File: src/rtl/conv_job_scheduler.sv
// conv_job_scheduler
//   Round-robin scheduler sharing one pipelined convolution engine between two
//   requesters. The winner's IFM stream is forwarded to the engine, with its
//   weights overlaid on the first W_LEN beats. OFM results are returned tagged
//   with the owner. Aborted streams and stalled engines end the job with an
//   error pulse. Every job, good or bad, is followed by an engine flush.
//
// Ports
//   clk, rst_n              clock, asynchronous active-low reset
//   req[1:0]                level job request per requester
//   gnt[1:0]                one-hot one-cycle grant pulse
//   s_valid[1:0]            per-requester beat valid
//   s0_ifm/s0_w, s1_ifm/s1_w  requester IFM and weight beats
//   eng_in_valid, eng_weight_valid, eng_ifm, eng_weight   engine input side
//   eng_out_valid, eng_ofm  engine result side
//   ofm_valid, ofm_data, ofm_id, ofm_last                  returned results
//   job_done[1:0], job_err[1:0]                            per-requester pulses
//
// Optional build macro CONV_SCHED_STATS_EN adds saturating 16-bit counters
//   stat_ok (completed jobs) and stat_err (failed jobs).
//
// State table
//   state   | meaning
//   S_IDLE  | waiting for a request, arbitration happens here
//   S_LOAD  | grant issued, streaming beats and collecting results, timeout armed
//           | once all beats are loaded
//   S_FLUSH | engine draining, leave after FLUSH_CYC cycles without a result

module conv_job_scheduler #(
    parameter int DATA_W    = 16,
    parameter int OUT_W     = 36,
    parameter int IFM_LEN   = 49,
    parameter int W_LEN     = 9,
    parameter int OFM_LEN   = 25,
    parameter int TIMEOUT   = 16,
    parameter int FLUSH_CYC = 4
) (
    input  logic              clk,
    input  logic              rst_n,
    input  logic [1:0]        req,
    output logic [1:0]        gnt,
    input  logic [1:0]        s_valid,
    input  logic [DATA_W-1:0] s0_ifm,
    input  logic [DATA_W-1:0] s0_w,
    input  logic [DATA_W-1:0] s1_ifm,
    input  logic [DATA_W-1:0] s1_w,
    output logic              eng_in_valid,
    output logic              eng_weight_valid,
    output logic [DATA_W-1:0] eng_ifm,
    output logic [DATA_W-1:0] eng_weight,
    input  logic              eng_out_valid,
    input  logic [OUT_W-1:0]  eng_ofm,
    output logic              ofm_valid,
    output logic [OUT_W-1:0]  ofm_data,
    output logic              ofm_id,
    output logic              ofm_last,
    output logic [1:0]        job_done,
    output logic [1:0]        job_err
`ifdef CONV_SCHED_STATS_EN
    ,
    output logic [15:0]       stat_ok,
    output logic [15:0]       stat_err
`endif
);

    localparam int BW  = $clog2(IFM_LEN + 1);
    localparam int OCW = $clog2(OFM_LEN + 1);
    localparam int TW  = $clog2(TIMEOUT + 1);
    localparam int QW  = $clog2(FLUSH_CYC + 1);

    localparam logic [BW-1:0]  L_IFM      = BW'(IFM_LEN);
    localparam logic [BW-1:0]  L_WLEN     = BW'(W_LEN);
    localparam logic [OCW-1:0] L_OFM      = OCW'(OFM_LEN);
    localparam logic [OCW-1:0] L_OFM_LAST = OCW'(OFM_LEN - 1);
    localparam logic [TW-1:0]  L_TMO      = TW'(TIMEOUT - 1);
    localparam logic [QW-1:0]  L_QUIET    = QW'(FLUSH_CYC - 1);

    typedef enum logic [1:0] {
        S_IDLE  = 2'd0,
        S_LOAD  = 2'd1,
        S_FLUSH = 2'd2
    } state_t;

    state_t             r_state;
    logic               r_sel;
    logic               r_last;      // last-served requester
    logic [BW-1:0]      r_beat;
    logic [OCW-1:0]     r_ocnt;
    logic [TW-1:0]      r_tmo;
    logic [QW-1:0]      r_quiet;

    logic [1:0]         r_gnt;
    logic               r_eng_in_valid;
    logic               r_eng_weight_valid;
    logic [DATA_W-1:0]  r_eng_ifm;
    logic [DATA_W-1:0]  r_eng_weight;
    logic               r_ofm_valid;
    logic [OUT_W-1:0]   r_ofm_data;
    logic               r_ofm_id;
    logic               r_ofm_last;
    logic [1:0]         r_job_done;
    logic [1:0]         r_job_err;

    logic               w_win;
    logic [1:0]         w_sel_oh;
    logic               w_sel_valid;
    logic [DATA_W-1:0]  w_ifm;
    logic [DATA_W-1:0]  w_w;
    logic               w_res;
    logic               w_done;
    logic               w_streaming;
    logic               w_armed;

    // Both requesting: the one not served last wins; otherwise the lone requester.
    assign w_win       = (&req) ? ~r_last : req[1];
    assign w_sel_oh    = r_sel ? 2'b10 : 2'b01;
    assign w_sel_valid = r_sel ? s_valid[1] : s_valid[0];
    assign w_ifm       = r_sel ? s1_ifm : s0_ifm;
    assign w_w         = r_sel ? s1_w : s0_w;
    assign w_res       = (r_state == S_LOAD) && eng_out_valid && (r_ocnt < L_OFM);
    assign w_done      = w_res && (r_ocnt == L_OFM_LAST);
    assign w_streaming = (r_beat < L_IFM);
    // The grant cycle itself carries no beat; streaming starts the cycle after.
    assign w_armed     = (r_gnt == 2'b00);

    always_ff @(posedge clk or negedge rst_n) begin
        if (!rst_n) begin
            r_state            <= S_IDLE;
            r_sel              <= 1'b0;
            r_last             <= 1'b1;
            r_beat             <= '0;
            r_ocnt             <= '0;
            r_tmo              <= '0;
            r_quiet            <= '0;
            r_gnt              <= 2'b00;
            r_eng_in_valid     <= 1'b0;
            r_eng_weight_valid <= 1'b0;
            r_eng_ifm          <= '0;
            r_eng_weight       <= '0;
            r_ofm_valid        <= 1'b0;
            r_ofm_data         <= '0;
            r_ofm_id           <= 1'b0;
            r_ofm_last         <= 1'b0;
            r_job_done         <= 2'b00;
            r_job_err          <= 2'b00;
        end else begin
            r_gnt              <= 2'b00;
            r_eng_in_valid     <= 1'b0;
            r_eng_weight_valid <= 1'b0;
            r_eng_ifm          <= '0;
            r_eng_weight       <= '0;
            r_ofm_valid        <= 1'b0;
            r_ofm_last         <= 1'b0;
            r_job_done         <= 2'b00;
            r_job_err          <= 2'b00;

            case (r_state)
                S_IDLE: begin
                    if (|req) begin
                        r_gnt   <= w_win ? 2'b10 : 2'b01;
                        r_sel   <= w_win;
                        r_beat  <= '0;
                        r_ocnt  <= '0;
                        r_tmo   <= L_TMO;
                        r_state <= S_LOAD;
                    end
                end

                S_LOAD: begin
                    if (w_res) begin
                        r_ofm_valid <= 1'b1;
                        r_ofm_data  <= eng_ofm;
                        r_ofm_id    <= r_sel;
                        r_ocnt      <= r_ocnt + 1'b1;
                    end

                    if (w_done) begin
                        r_ofm_last <= 1'b1;
                        r_job_done <= w_sel_oh;
                        r_last     <= r_sel;
                        r_quiet    <= L_QUIET;
                        r_state    <= S_FLUSH;
                    end else if (w_streaming) begin
                        if (w_armed) begin
                            if (w_sel_valid) begin
                                r_eng_in_valid     <= 1'b1;
                                r_eng_ifm          <= w_ifm;
                                r_eng_weight_valid <= (r_beat < L_WLEN);
                                r_eng_weight       <= (r_beat < L_WLEN) ? w_w : '0;
                                r_beat             <= r_beat + 1'b1;
                            end else begin
                                r_job_err <= w_sel_oh;
                                r_last    <= r_sel;
                                r_quiet   <= L_QUIET;
                                r_state   <= S_FLUSH;
                            end
                        end
                    end else begin
                        // Stall detection: down-counter reloaded by every result.
                        if (eng_out_valid) begin
                            r_tmo <= L_TMO;
                        end else if (r_tmo == '0) begin
                            r_job_err <= w_sel_oh;
                            r_last    <= r_sel;
                            r_quiet   <= L_QUIET;
                            r_state   <= S_FLUSH;
                        end else begin
                            r_tmo <= r_tmo - 1'b1;
                        end
                    end
                end

                S_FLUSH: begin
                    if (eng_out_valid) begin
                        r_quiet <= L_QUIET;
                    end else if (r_quiet == '0) begin
                        r_state <= S_IDLE;
                    end else begin
                        r_quiet <= r_quiet - 1'b1;
                    end
                end

                default: r_state <= S_IDLE;
            endcase
        end
    end

    assign gnt              = r_gnt;
    assign eng_in_valid     = r_eng_in_valid;
    assign eng_weight_valid = r_eng_weight_valid;
    assign eng_ifm          = r_eng_ifm;
    assign eng_weight       = r_eng_weight;
    assign ofm_valid        = r_ofm_valid;
    assign ofm_data         = r_ofm_data;
    assign ofm_id           = r_ofm_id;
    assign ofm_last         = r_ofm_last;
    assign job_done         = r_job_done;
    assign job_err          = r_job_err;

`ifdef CONV_SCHED_STATS_EN
    logic [15:0] r_stat_ok;
    logic [15:0] r_stat_err;

    always_ff @(posedge clk or negedge rst_n) begin
        if (!rst_n) begin
            r_stat_ok  <= '0;
            r_stat_err <= '0;
        end else begin
            if ((|r_job_done) && (r_stat_ok != 16'hFFFF)) begin
                r_stat_ok <= r_stat_ok + 16'd1;
            end
            if ((|r_job_err) && (r_stat_err != 16'hFFFF)) begin
                r_stat_err <= r_stat_err + 16'd1;
            end
        end
    end

    assign stat_ok  = r_stat_ok;
    assign stat_err = r_stat_err;
`endif

endmodule

File: config.mk
export PLATFORM = asap7
export DESIGN_NAME = conv_job_scheduler
export DESIGN_NICKNAME = d
export VERILOG_FILES = /design/src/rtl/conv_job_scheduler.sv
export SDC_FILE = /design/constraint.sdc
export NUM_CORES = 1
export LEC_CHECK = 0
export ABC_CLOCK_PERIOD_IN_PS = 270
export BUFFER_PORTS_ARGS = -buffer_cell BUFx4_ASAP7_75t_R
export CORE_MARGIN = 1
export CORE_UTILIZATION = 47
export CORNER = TC
export CTS_CLUSTER_DIAMETER = 40
export DETAILED_ROUTE_END_ITERATION = 6
export HOLD_SLACK_MARGIN = 10.0
export PLACE_DENSITY = 0.76
export SLEW_MARGIN = 20
export SYNTH_ARGS = -nofsm -noshare
export SYNTH_HDL_FRONTEND = slang
export SYNTH_SLANG_ARGS = --single-unit
File: constraint.sdc
# times in ps, capacitances in fF
create_clock -name clk -period 270 [get_ports clk]
set_input_delay 40.5 -clock clk [delete_from_list [all_inputs] [get_ports clk]]
set_output_delay 40.5 -clock clk [all_outputs]
set_load 2 [all_outputs]
==> results.ini, run 1 <==
[yosys]
ys.flop_type=DFFASRHQNx1
ys_warn_count=1
synth-async-reset-ratio_pct=100.0
synth_area_leader_cell=DFFASRHQNx1
yosysSeqAreaShare_pct=54.68
synth.distinct_cells=29
yosys.area.top_type_share_pct=54.68
syn_inst=501
avgSynthCellArea_um2=0.1411
synth_area_leaders=DFFASRHQNx1, AND2x2, AO21x1, INVx1, AND3x1
synth_common_cells=DFFASRHQNx1, INVx1, AND2x2
synth_area_um2=70.71
synth_most_common_cell=DFFASRHQNx1
ys_ff_latch=102

[min_path]
hold_end=eng_weight[2]$_DFF_PN0_
hold_class=in2reg
hold-path-cell-count=3
hp-start=s1_w[2]

[final_layout]
instances_no_fill=968
area_growth_pct=47.48
final_layout_size_suffix_gt1_share_pct=49.43
num-nets-final=980
diodes=0
num-fill-cells=762

[floorplan]
coreArea_um2=148.3
initial_core_util_pct=47.69
die_h_um=14.27
fp.dieW_um=14.27
die-area_um2=203.5
ioPinCount=186
num_rows=45

[sta]
fmax_mhz=3685
finalMaxSlewViolations=0
fin_crit_ps=271.4
slew_headroom_pct=51.67
rsz0062_at_grt=true
tightestPinTransition_ps=154.7
setup_ws_ps=-1.361
skew_ps=4.771
tns_ps=-1.361
setup_viol=1
post-route-period-util_pct=100.5
hold_violations=0

[critical_path]
slowest_stage=DFFASRHQNx1
worstPathCellList=AND4x2 > OR3x1 > OR4x2 > NAND2x2 > OA21x2 > OA21x2
cp.arrival_ps=321
crit_start=r_beat[0]$_DFFE_PN0P_
worst_ep_required_time_ps=320
crit_path_end_kind=flop
critPathMaxStageDelay_ps=67
r2r-end=r_tmo[3]$_DFFE_PN0P_
reg2reg_depth=6
startpoint_type=flop
path_max_fanout=4
path_common_cell=OA21x2
crit-reg2reg-launch=r_beat[0]$_DFFE_PN0P_
path_class=reg2reg
ff2ff_setup_slack_ps=-1

[grt]
grt_first_pass_wirelength_um=2653
grt_max_degree=37
grt_usage_pct=10.11
grt_pass1_vias=5679
grt_overflow=0

[drt]
route.detailed.drc=0
drt_iter0_markers=107
ant_nets=0
vias=5736
via_per_inst=5.926
first_pass_iters=3
routedWlPerCell_um=1.724
routed_wl_um=1669

[clock_tree]
clock_path_buffers=2
path_clk_slew_ps=29
cts.htree.levels=3
cts-root-buf=BUFx4
cts_tree=done
cts_sinks=102
cts_made_buffers=9
clk_latency_ps=66

[pwr]
peakVddDrop_v=0.007538
leakage_nw=82.41
p_per_area_nw_per_um2=19170

[flow_run]
cap_violations=0

[placed_design]
placed_cells=888
gp_congestion=0.5714
pre_cts_ws_ps=-1.751
hpwl_um=1276
portBuffers=185

[outcome]
status=finished with violations
violations=negative setup slack

registers in the layout (all words and copies together), names as in the netlist:
register,flops
r_last,1
r_beat,6
gnt,2
ofm_valid,1
ofm_data,36
eng_weight,16
r_sel,1
eng_weight_valid,1
eng_in_valid,1
r_state,2
r_quiet,3
job_err,2
job_done,2
ofm_id,1
r_ocnt,5
r_tmo,5
ofm_last,1
eng_ifm,16
metrics by stage:
stage	cell area, µm²	hold slack (ps)	power [mW]	util, %
after floorplan	75.36	13.83	1.405	-
after global placement	97.93	54.50	1.741	66.05
after detailed placement	97.93	55.50	1.759	66.05
after CTS	102.6	10.70	1.994	69.21
after global routing	104.3	10.02	2.075	70.33
final	104.3	13.58	1.999	70.33
logic make-up (layout without fill, tap and decap cells):
family                 count (synthesis)  count (layout)  share of synthesized area, %
AOI/OAI and AO/OA                    111             111                         15.03
DFF                                  102             102                         54.68
buffers and inverters                124             400                         9.196
and+or+nand+nor                      163             163                         21.03
other                                  1             102                       0.06186
worst max-delay path, delay by kind of cell (launching register included):
family | cells | cell delay [ps]
compound gates | 2 | 47
simple gates | 4 | 139
flops | 1 | 67
metal layers:
layer / up-vias / global-route usage (%) / routed length (µm)
M1: 2203 / - / -
M2: 3029 / 19.37 / 536
M3: 355 / 22.10 / 875
M4: 149 / 2.141 / 114
M5: 0 / 5.719 / 142
M6: 0 / 0 / 0
M7: - / 0 / 0
area by class of cell:
class,count,area [µm²],area share (%)
inverters,99,4.359,4.180
flip-flops and latches,102,38.67,37.08
repair buffers,285,26.93,25.82
clock buffers,11,1.196,1.146
tie cells,102,4.461,4.278
multi-input cells,274,25.66,24.60
well taps,90,2.624,2.516
clock inverters,5,0.3937,0.3775
cells in the final DEF (no fill, tap or decap):
cell type	n
INVx3	3
NAND2x2	1
BUFx4	194
OR4x2	3
INVx2	2
OAI21x1	6
AND2x2	94
AND4x1	2
AND4x2	2
OA31x2	1
NOR2x1	3
OR2x2	7
AO22x1	1
OR3x1	12
BUFx2	63
AO21x2	1
AO21x1	77
AOI21x1	6
BUFx6f	3
AO221x1	1
BUFx4f	1
AND5x2	1
DFFASRHQNx1	102
INVx1	97
OR2x6	1
NOR2x2	1
OA211x2	5
AND2x4	1
BUFx3	34
NAND2x1	7
OR5x1	1
TIEHIx1	102
NOR3x1	1
OR4x1	1
BUFx10	1
AND3x1	25
INVx4	2
OA21x2	13
where the power goes:
part / switching [mW] / internal [mW]
logic: 0.507 / 0.634
clock network: 0.146 / 0.0876
registers: 0.0577 / 0.567
how the worst max path moves through the flow:
stage | cells after the start | end
5_1_grt | 6 | r_tmo[3]$_DFFE_PN0P_
2_1_floorplan | 7 | r_beat[1]$_DFFE_PN0P_
3_5_place_dp | 8 | r_beat[2]$_DFFE_PN0P_
3_3_place_gp | 8 | r_beat[2]$_DFFE_PN0P_
4_1_cts | 6 | r_tmo[3]$_DFFE_PN0P_
6_report | 6 | r_tmo[3]$_DFFE_PN0P_
repair_timing:
action                     in CTS  in global routing
hold buffers                   42                 20
hold endpoints to repair       77                 20
gates resized for setup         1                  3
setup endpoints to repair       3                 20
pin swaps                       3                  5
setup buffers                   2                  1
Note: power is estimated with default switching activity, not from simulation.
==> run 2, diff against run 1 <==
--- a/config.mk
+++ b/config.mk
@@ -5,15 +5,16 @@
 export SDC_FILE = /design/constraint.sdc
 export NUM_CORES = 1
 export LEC_CHECK = 0
+export ABC_AREA = 1
 export ABC_CLOCK_PERIOD_IN_PS = 270
 export BUFFER_PORTS_ARGS = -buffer_cell BUFx4_ASAP7_75t_R
 export CORE_MARGIN = 1
-export CORE_UTILIZATION = 47
+export CORE_UTILIZATION = 48
 export CORNER = TC
 export CTS_CLUSTER_DIAMETER = 40
 export DETAILED_ROUTE_END_ITERATION = 6
 export HOLD_SLACK_MARGIN = 10.0
-export PLACE_DENSITY = 0.76
+export PLACE_DENSITY_LB_ADDON = 0.25
 export SLEW_MARGIN = 20
 export SYNTH_ARGS = -nofsm -noshare
 export SYNTH_HDL_FRONTEND = slang
==> constraint.sdc (replaced) <==
# times in ps, capacitances in fF
create_clock -name clk -period 270 [get_ports clk]
set_input_delay 54 -clock clk [delete_from_list [all_inputs] [get_ports clk]]
set_output_delay 54 -clock clk [all_outputs]
set_load 2 [all_outputs]
==> run 2 against run 1 <==
Net effect: the flow still finishes with violations (negative setup slack); critical path depth is 3 higher; die area rose by 4.7%; combinational power increased by 11%; synthesized cell count rose by 9.0%; count of clock-buffer cells in the layout is 3 higher; highest routed layer unchanged; worst setup slack lost 3.1 ps.
==> results.ini, run 2 <==
[outcome]
status=finished with violations
violations=negative setup slack

[sta]
finalMaxSlewViolations=0  ; unchanged
tightestPinTransition_ps=116.5  ; -38.21 ps
fmax_mhz=3643  ; -1.1%
hold_violations=0  ; unchanged
rsz0062_at_grt=true
post-route-period-util_pct=101.7  ; +1.2 points
skew_ps=4.943  ; +0.1723 ps
fin_crit_ps=274.5  ; +3.110 ps
setup_ws_ps=-4.471  ; -3.110 ps
slew_headroom_pct=63.61  ; +12 points
setup_viol=19  ; +18

[clock_tree]
cts-root-buf=BUFx4
cts_tree=done
clock_path_buffers=2  ; unchanged
clk_latency_ps=67  ; about the same
cts_made_buffers=9  ; unchanged
path_clk_slew_ps=29  ; about the same
cts_sinks=102  ; unchanged
cts.htree.levels=3  ; unchanged

[pwr]
p_per_area_nw_per_um2=20750  ; +8.2%
leakage_nw=84.77  ; +2.9%
peakVddDrop_v=0.005492  ; -27%

[yosys]
synth-async-reset-ratio_pct=100.0  ; unchanged
syn_inst=546  ; +9.0%
yosysSeqAreaShare_pct=50.79  ; -3.9 points
synth_area_um2=76.14  ; +7.7%
synth.distinct_cells=32  ; +10%
ys_warn_count=1  ; unchanged
ys.flop_type=DFFASRHQNx1
synth_most_common_cell=INVx1
avgSynthCellArea_um2=0.1394  ; -1.2%
synth_area_leader_cell=DFFASRHQNx1
synth_area_leaders=DFFASRHQNx1, AO21x1, AND3x1, INVx1, AND2x2
synth_common_cells=INVx1, DFFASRHQNx1, AO21x1
yosys.area.top_type_share_pct=50.79  ; -3.9 points
ys_ff_latch=102  ; unchanged

[critical_path]
path_common_cell=AND2x2
path_class=reg2reg
startpoint_type=flop
slowest_stage=DFFASRHQNx1
cp_top_family=simple AND/OR/NAND/NOR gates
r2r-end=eng_weight[11]$_DFF_PN0_
critPathMaxStageDelay_ps=84  ; +17 ps
crit_start=r_sel$_DFFE_PN0P_
crit_path_end_kind=flop
path_max_fanout=17  ; +13
worst_ep_required_time_ps=320  ; about the same
crit-reg2reg-launch=r_sel$_DFFE_PN0P_
ff2ff_setup_slack_ps=-4  ; -3 ps
reg2reg_depth=9  ; +3
cp.arrival_ps=325  ; +4 ps
worstPathCellList=INVx4 > NOR2x2 > NOR2x1 > AND2x2 > AND2x4 > NAND2x2 > AOI211x1 > BUFx6f > AND2x2
crit_buf_inv=2  ; +2

[final_layout]
fin_util_pct=68.95  ; -1.4 points
final_cell_area_um2=107.3  ; +2.9%
largest_reg_flops=36  ; unchanged
area_growth_pct=40.90
diodes=0  ; unchanged
num-fill-cells=824  ; +8.1%
num-nets-final=977  ; -0.31%
final_layout_size_suffix_gt1_share_pct=38.74  ; -11 points
layout.cells.most_common_list=BUFx4, INVx1, DFFASRHQNx1, TIEHIx1, AO21x1
instances_no_fill=967  ; -0.10%
mostFrequentLayoutCell=BUFx4

[floorplan]
coreArea_um2=155.6  ; +4.9%
initial_core_util_pct=48.93  ; +1.2 points
die-area_um2=213.0  ; +4.7%
fp.dieW_um=14.59  ; +2.3%
die_h_um=14.59  ; +2.3%
num_rows=46  ; +2.2%
ioPinCount=186  ; unchanged

[placed_design]
gp_congestion=0.5635  ; -1.4%
portBuffers=185  ; unchanged
placed_cells=942  ; +6.1%
dpl_cell_area_um2=104.2  ; +6.4%
hpwl_um=1335  ; +4.6%

[drt]
drt_iter0_markers=160  ; +50%
routed_wl_um=1671  ; +0.12%
via_per_inst=6.065  ; +2.4%
first_pass_iters=4  ; +1
routedWlPerCell_um=1.728  ; +0.22%
vias=5865  ; +2.2%
route.detailed.drc=0  ; unchanged
ant_nets=0  ; unchanged

[flow_run]
cap_violations=0  ; unchanged

[grt]
grt_overflow=0  ; unchanged
grt_pass1_vias=5764  ; +1.5%
grt_first_pass_wirelength_um=2640  ; -0.49%
grt_max_degree=47  ; +27%
grt_usage_pct=9.631  ; -0.48 points

[min_path]
hold_class=in2async

## run 2: cell types whose count changed after synthesis, sizes merged, moves of 4 or more
cell   previous run  this run
OR2               8         1
NAND2             8        27
OA211             5         1
NOR2              4        25
INV              99       111
OA21             13         7
OAI21             6        24
AND2             95        55
OR4               4         0
AND4              4         0
AND3             25        58
NAND3             0         6
NOR3              1         5
## run 2: cell families after synthesis
kind of cell / share of synthesized area, %
AOI/OAI and AO/OA: 14.99
xor gates and xnor gates: 0.6319
DFF: 50.79
other: 0.05745
buffers and inverters: 9.192
and+or+nand+nor: 24.34
## run 2: power breakdown
group | internal [mW] | switching (mW) | leakage [nW]
Sequential | 0.602 | 0.0761 | 16.2
Combinational | 0.635 | 0.627 | 65.8
Clock | 0.139 | 0.147 | 2.80
Total | 1.38 | 0.849 | 84.8
## run 2: what timing repair did
action / CTS / global route
gates cloned: 0 / 0
setup buffers: 5 / 3
gates resized for setup: 0 / 3
hold buffers: 1 / 0
endpoints found under the setup margin: 21 / 32
pin swaps: 5 / 2
hold endpoints to repair: 40 / 0
## run 2: area by class of cell
type	instances	area [µm²]	share of cell area, %
sequential	102	38.67	36.04
inverter	111	5.016	4.675
tap	92	2.683	2.501
timing repair buffer	237	23.91	22.29
multi-input combinational	307	30.43	28.36
clock inverter	2	0.2041	0.1903
clock buffer	14	1.910	1.780
tie	102	4.461	4.159
## run 2: worst max path at each step
stage	to	slack (ps)	cells after the start
6_report	eng_weight[11]$_DFF_PN0_	-4	9
4_1_cts	eng_weight[9]$_DFF_PN0_	-4	9
3_5_place_dp	r_tmo[2]$_DFFE_PN0P_	-5	6
3_3_place_gp	r_tmo[2]$_DFFE_PN0P_	0.9	6
2_1_floorplan	eng_weight[0]$_DFF_PN0_	-18	8
5_1_grt	eng_weight[1]$_DFF_PN0_	-13	9
## run 2: per-layer routing
metal  part of all wire, %  wire length, µm  track usage [%]
M7                       0                0                0
M6                       0                0                0
M5                     8.2              137            5.105
M4                     8.1              136            2.187
M3                      51              857            20.30
M2                      32              540            19.55
## run 2: metrics by stage
step | worst slack (ps) | TNS (ps) | hold slack, ps | total power, mW
6_report | -4.471 | -48.26 | 13.59 | 2.226
3_5_place_dp | -4.607 | -10.13 | 60.02 | 1.923
3_3_place_gp | 0.9224 | 0 | 59.85 | 1.903
5_1_grt | -13.07 | -238.9 | 10.42 | 2.304
2_1_floorplan | -18.50 | -235.1 | 27.33 | 1.514
4_1_cts | -4.345 | -51.00 | 14.49 | 2.222
==> run 3, diff against run 2 <==
--- a/config.mk
+++ b/config.mk
@@ -5,11 +5,10 @@
 export SDC_FILE = /design/constraint.sdc
 export NUM_CORES = 1
 export LEC_CHECK = 0
-export ABC_AREA = 1
 export ABC_CLOCK_PERIOD_IN_PS = 270
 export BUFFER_PORTS_ARGS = -buffer_cell BUFx4_ASAP7_75t_R
 export CORE_MARGIN = 1
-export CORE_UTILIZATION = 48
+export CORE_UTILIZATION = 47
 export CORNER = TC
 export CTS_CLUSTER_DIAMETER = 40
 export DETAILED_ROUTE_END_ITERATION = 6
==> run 3 against run 2 <==
Net effect: the run still ends with negative setup slack unresolved; clock skew grew 0.16 ps; sequential cell count unchanged; fmax fell by 0.74%; worst setup slack worse by 2.0 ps; design area shrank 3.1%; routed wire length shrank 0.84%; final cell count is 1.4% lower; largest power group unchanged; register-to-register slack worse by 2 ps; global-route usage grew 0.20 points; critical path type unchanged; critical path depth fell by 3.
==> results.ini, run 3 (synthesis gave the netlist of run 1 again) <==
[sta]
tightestPinTransition_ps=93.78  ; -22.67 ps
rsz0062_at_grt=true
slew_headroom_pct=70.69  ; +7.1 points
post-route-period-util_pct=102.4  ; +0.76 points
setup_viol=9  ; -10
skew_ps=5.101  ; +0.1577 ps
fin_crit_ps=276.5  ; +2.046 ps
setup_ws_ps=-6.517  ; -2.046 ps
fmax_mhz=3616  ; -0.74%
finalMaxSlewViolations=0  ; unchanged
hold_violations=0  ; unchanged
whs_ps=18.90  ; +5.307 ps

[floorplan]
ioPinCount=186  ; unchanged
die_h_um=14.27  ; -2.3%
fp.dieW_um=14.27  ; -2.3%
num_rows=45  ; -2.2%
initial_core_util_pct=47.69  ; -1.2 points
coreArea_um2=148.3  ; -4.7%
die-area_um2=203.5  ; -4.5%

[grt]
grt_usage_pct=9.828  ; +0.20 points
grt_first_pass_wirelength_um=2602  ; -1.4%
grt_pass1_vias=5482  ; -4.9%
grt_overflow=0  ; unchanged
grt_max_degree=40  ; -15%
use_m3_pct=19.88  ; -0.42 points
grt_busiest_layer=M2
grt_util_m4_pct=2.218  ; +0.031 points
grt.m2_usage_pct=20.74  ; +1.2 points

[flow_run]
cap_violations=0  ; unchanged

[outcome]
violations=negative setup slack
status=finished with violations

[pwr]
p_clk_share_pct=12.7  ; about the same
peakVddDrop_v=0.005357  ; -2.5%
p_int_mw=1.337  ; -2.9%
p_seq_share_pct=30.5  ; about the same
combPwrFrac_pct=56.9  ; +0.2 points
leakage_nw=83.28  ; -1.8%
power.switching_mw=0.7173  ; -16%
switching_share_pct=34.92  ; -3.2 points
p_per_area_nw_per_um2=19750  ; -4.8%

[placed_design]
portBuffers=185  ; unchanged
gp_congestion=0.5522  ; -2.0%
hpwl_um=1233  ; -7.7%
pre_cts_ws_ps=-16.92  ; -12.31 ps
placed_cells=887  ; -5.8%

[clock_tree]
clk_latency_ps=67  ; about the same
cts_sinks=102  ; unchanged
path_clk_slew_ps=28  ; about the same
cts_made_buffers=9  ; unchanged
cts-root-buf=BUFx4
cts.htree.levels=3  ; unchanged
cts_tree=done
clock_path_buffers=2  ; unchanged

[drt]
vias=5636  ; -3.9%
ant_nets=0  ; unchanged
route.detailed.drc=0  ; unchanged
routed_wl_um=1657  ; -0.84%
first_pass_iters=3  ; -1
via_per_inst=5.914  ; -2.5%
drt_iter0_markers=108  ; -33%
routedWlPerCell_um=1.739  ; +0.62%

[final_layout]
regArea_um2=38.67  ; unchanged
diodes=0  ; unchanged
area_growth_pct=47.07
layout.cells.most_common_list=BUFx4, DFFASRHQNx1, TIEHIx1, INVx1, AND2x2
instances_no_fill=953  ; -1.4%
final_layout_size_suffix_gt1_share_pct=48.78  ; +10 points
num-nets-final=965  ; -1.2%
largest_reg_flops=36  ; unchanged
num-fill-cells=768  ; -6.8%
multi_input_area_um2=25.78  ; -15%
mostFrequentLayoutCell=BUFx4

[critical_path]
path_class=reg2reg
crit_path_end_kind=flop
worst_ep_required_time_ps=319  ; -2 ps
cp.arrival_ps=325  ; about the same
startpoint_type=flop
path_max_fanout=6  ; -11

[min_path]
hold_class=in2reg

-- run 3: what timing repair did --
item | CTS | global route
setup buffers | 4 | 4
resized for setup | 4 | 10
cloned | 0 | 3
endpoints found under the setup margin | 41 | 63
pin swaps | 6 | 9
hold buffers | 30 | 9
endpoints found under the hold margin | 57 | 9
-- run 3: path summary, 6_finish.rpt --
| kind | startpoint | endpoint | slack, ps | depth (start not counted) |
|---|---|---|---|---|
| worst max-delay path | r_ocnt[1]$_DFFE_PN0P_ | r_tmo[2]$_DFFE_PN0P_ | -7 | 6 |
| worst min-delay path | req[1] | gnt[0]$_DFF_PN0_ | 19 | 3 |
| worst max register to register | r_ocnt[1]$_DFFE_PN0P_ | r_tmo[2]$_DFFE_PN0P_ | -7 | 6 |
| worst min register to register | r_tmo[4]$_DFFE_PN0P_ | r_tmo[4]$_DFFE_PN0P_ | 55 | 1 |
| max in group asynchronous | rst_n | eng_ifm[6]$_DFF_PN0_ | 147 | 4 |
| min in group asynchronous | rst_n | ofm_data[19]$_DFFE_PN0P_ | 22 | 3 |
-- run 3: power by group through the flow --
stage	clock, mW	combinational [mW]	sequential (mW)
global placement	0	1.10	0.637
detailed placement	0	1.11	0.640
floorplan	0	0.768	0.637
CTS	0.265	1.13	0.627
finish	0.260	1.17	0.626
global route	0.278	1.22	0.634
-- run 3: final cells by class --
type | instances | area share [%]
Sequential cell | 102 | 37.18
Timing Repair Buffer | 270 | 25.22
Multi-Input combinational cell | 274 | 24.79
Tie cell | 102 | 4.290
Inverter | 99 | 4.206
Tap cell | 90 | 2.523
Clock buffer | 13 | 1.514
Clock inverter | 3 | 0.2804
-- run 3: through the flow --
stage          setup TNS [ps]  utilization [%]  cell area (µm²)  power [mW]
6_report               -30.45            70.14            104.0       2.054
5_1_grt                -91.88            70.14            104.0       2.133
4_1_cts                -35.21            69.06            102.4       2.025
2_1_floorplan          -55.28                -            75.36       1.405
3_5_place_dp           -57.33            65.99            97.85       1.747
3_3_place_gp           -19.43            65.99            97.85       1.733
-- run 3: metal layers --
metal / part of all wire (%) / routed length (µm)
M2: 34 / 571
M3: 50 / 829
M4: 7.9 / 131
M5: 7.5 / 125
M6: 0 / 0
M7: 0 / 0
-- run 3: critical path, cell delays in order, from the launching register on --
cell	delay, ps
DFFASRHQNx1	77
AND4x2	32
AND5x2	30
OR4x2	56
NAND2x2	17
OA21x2	25
AO221x1	20
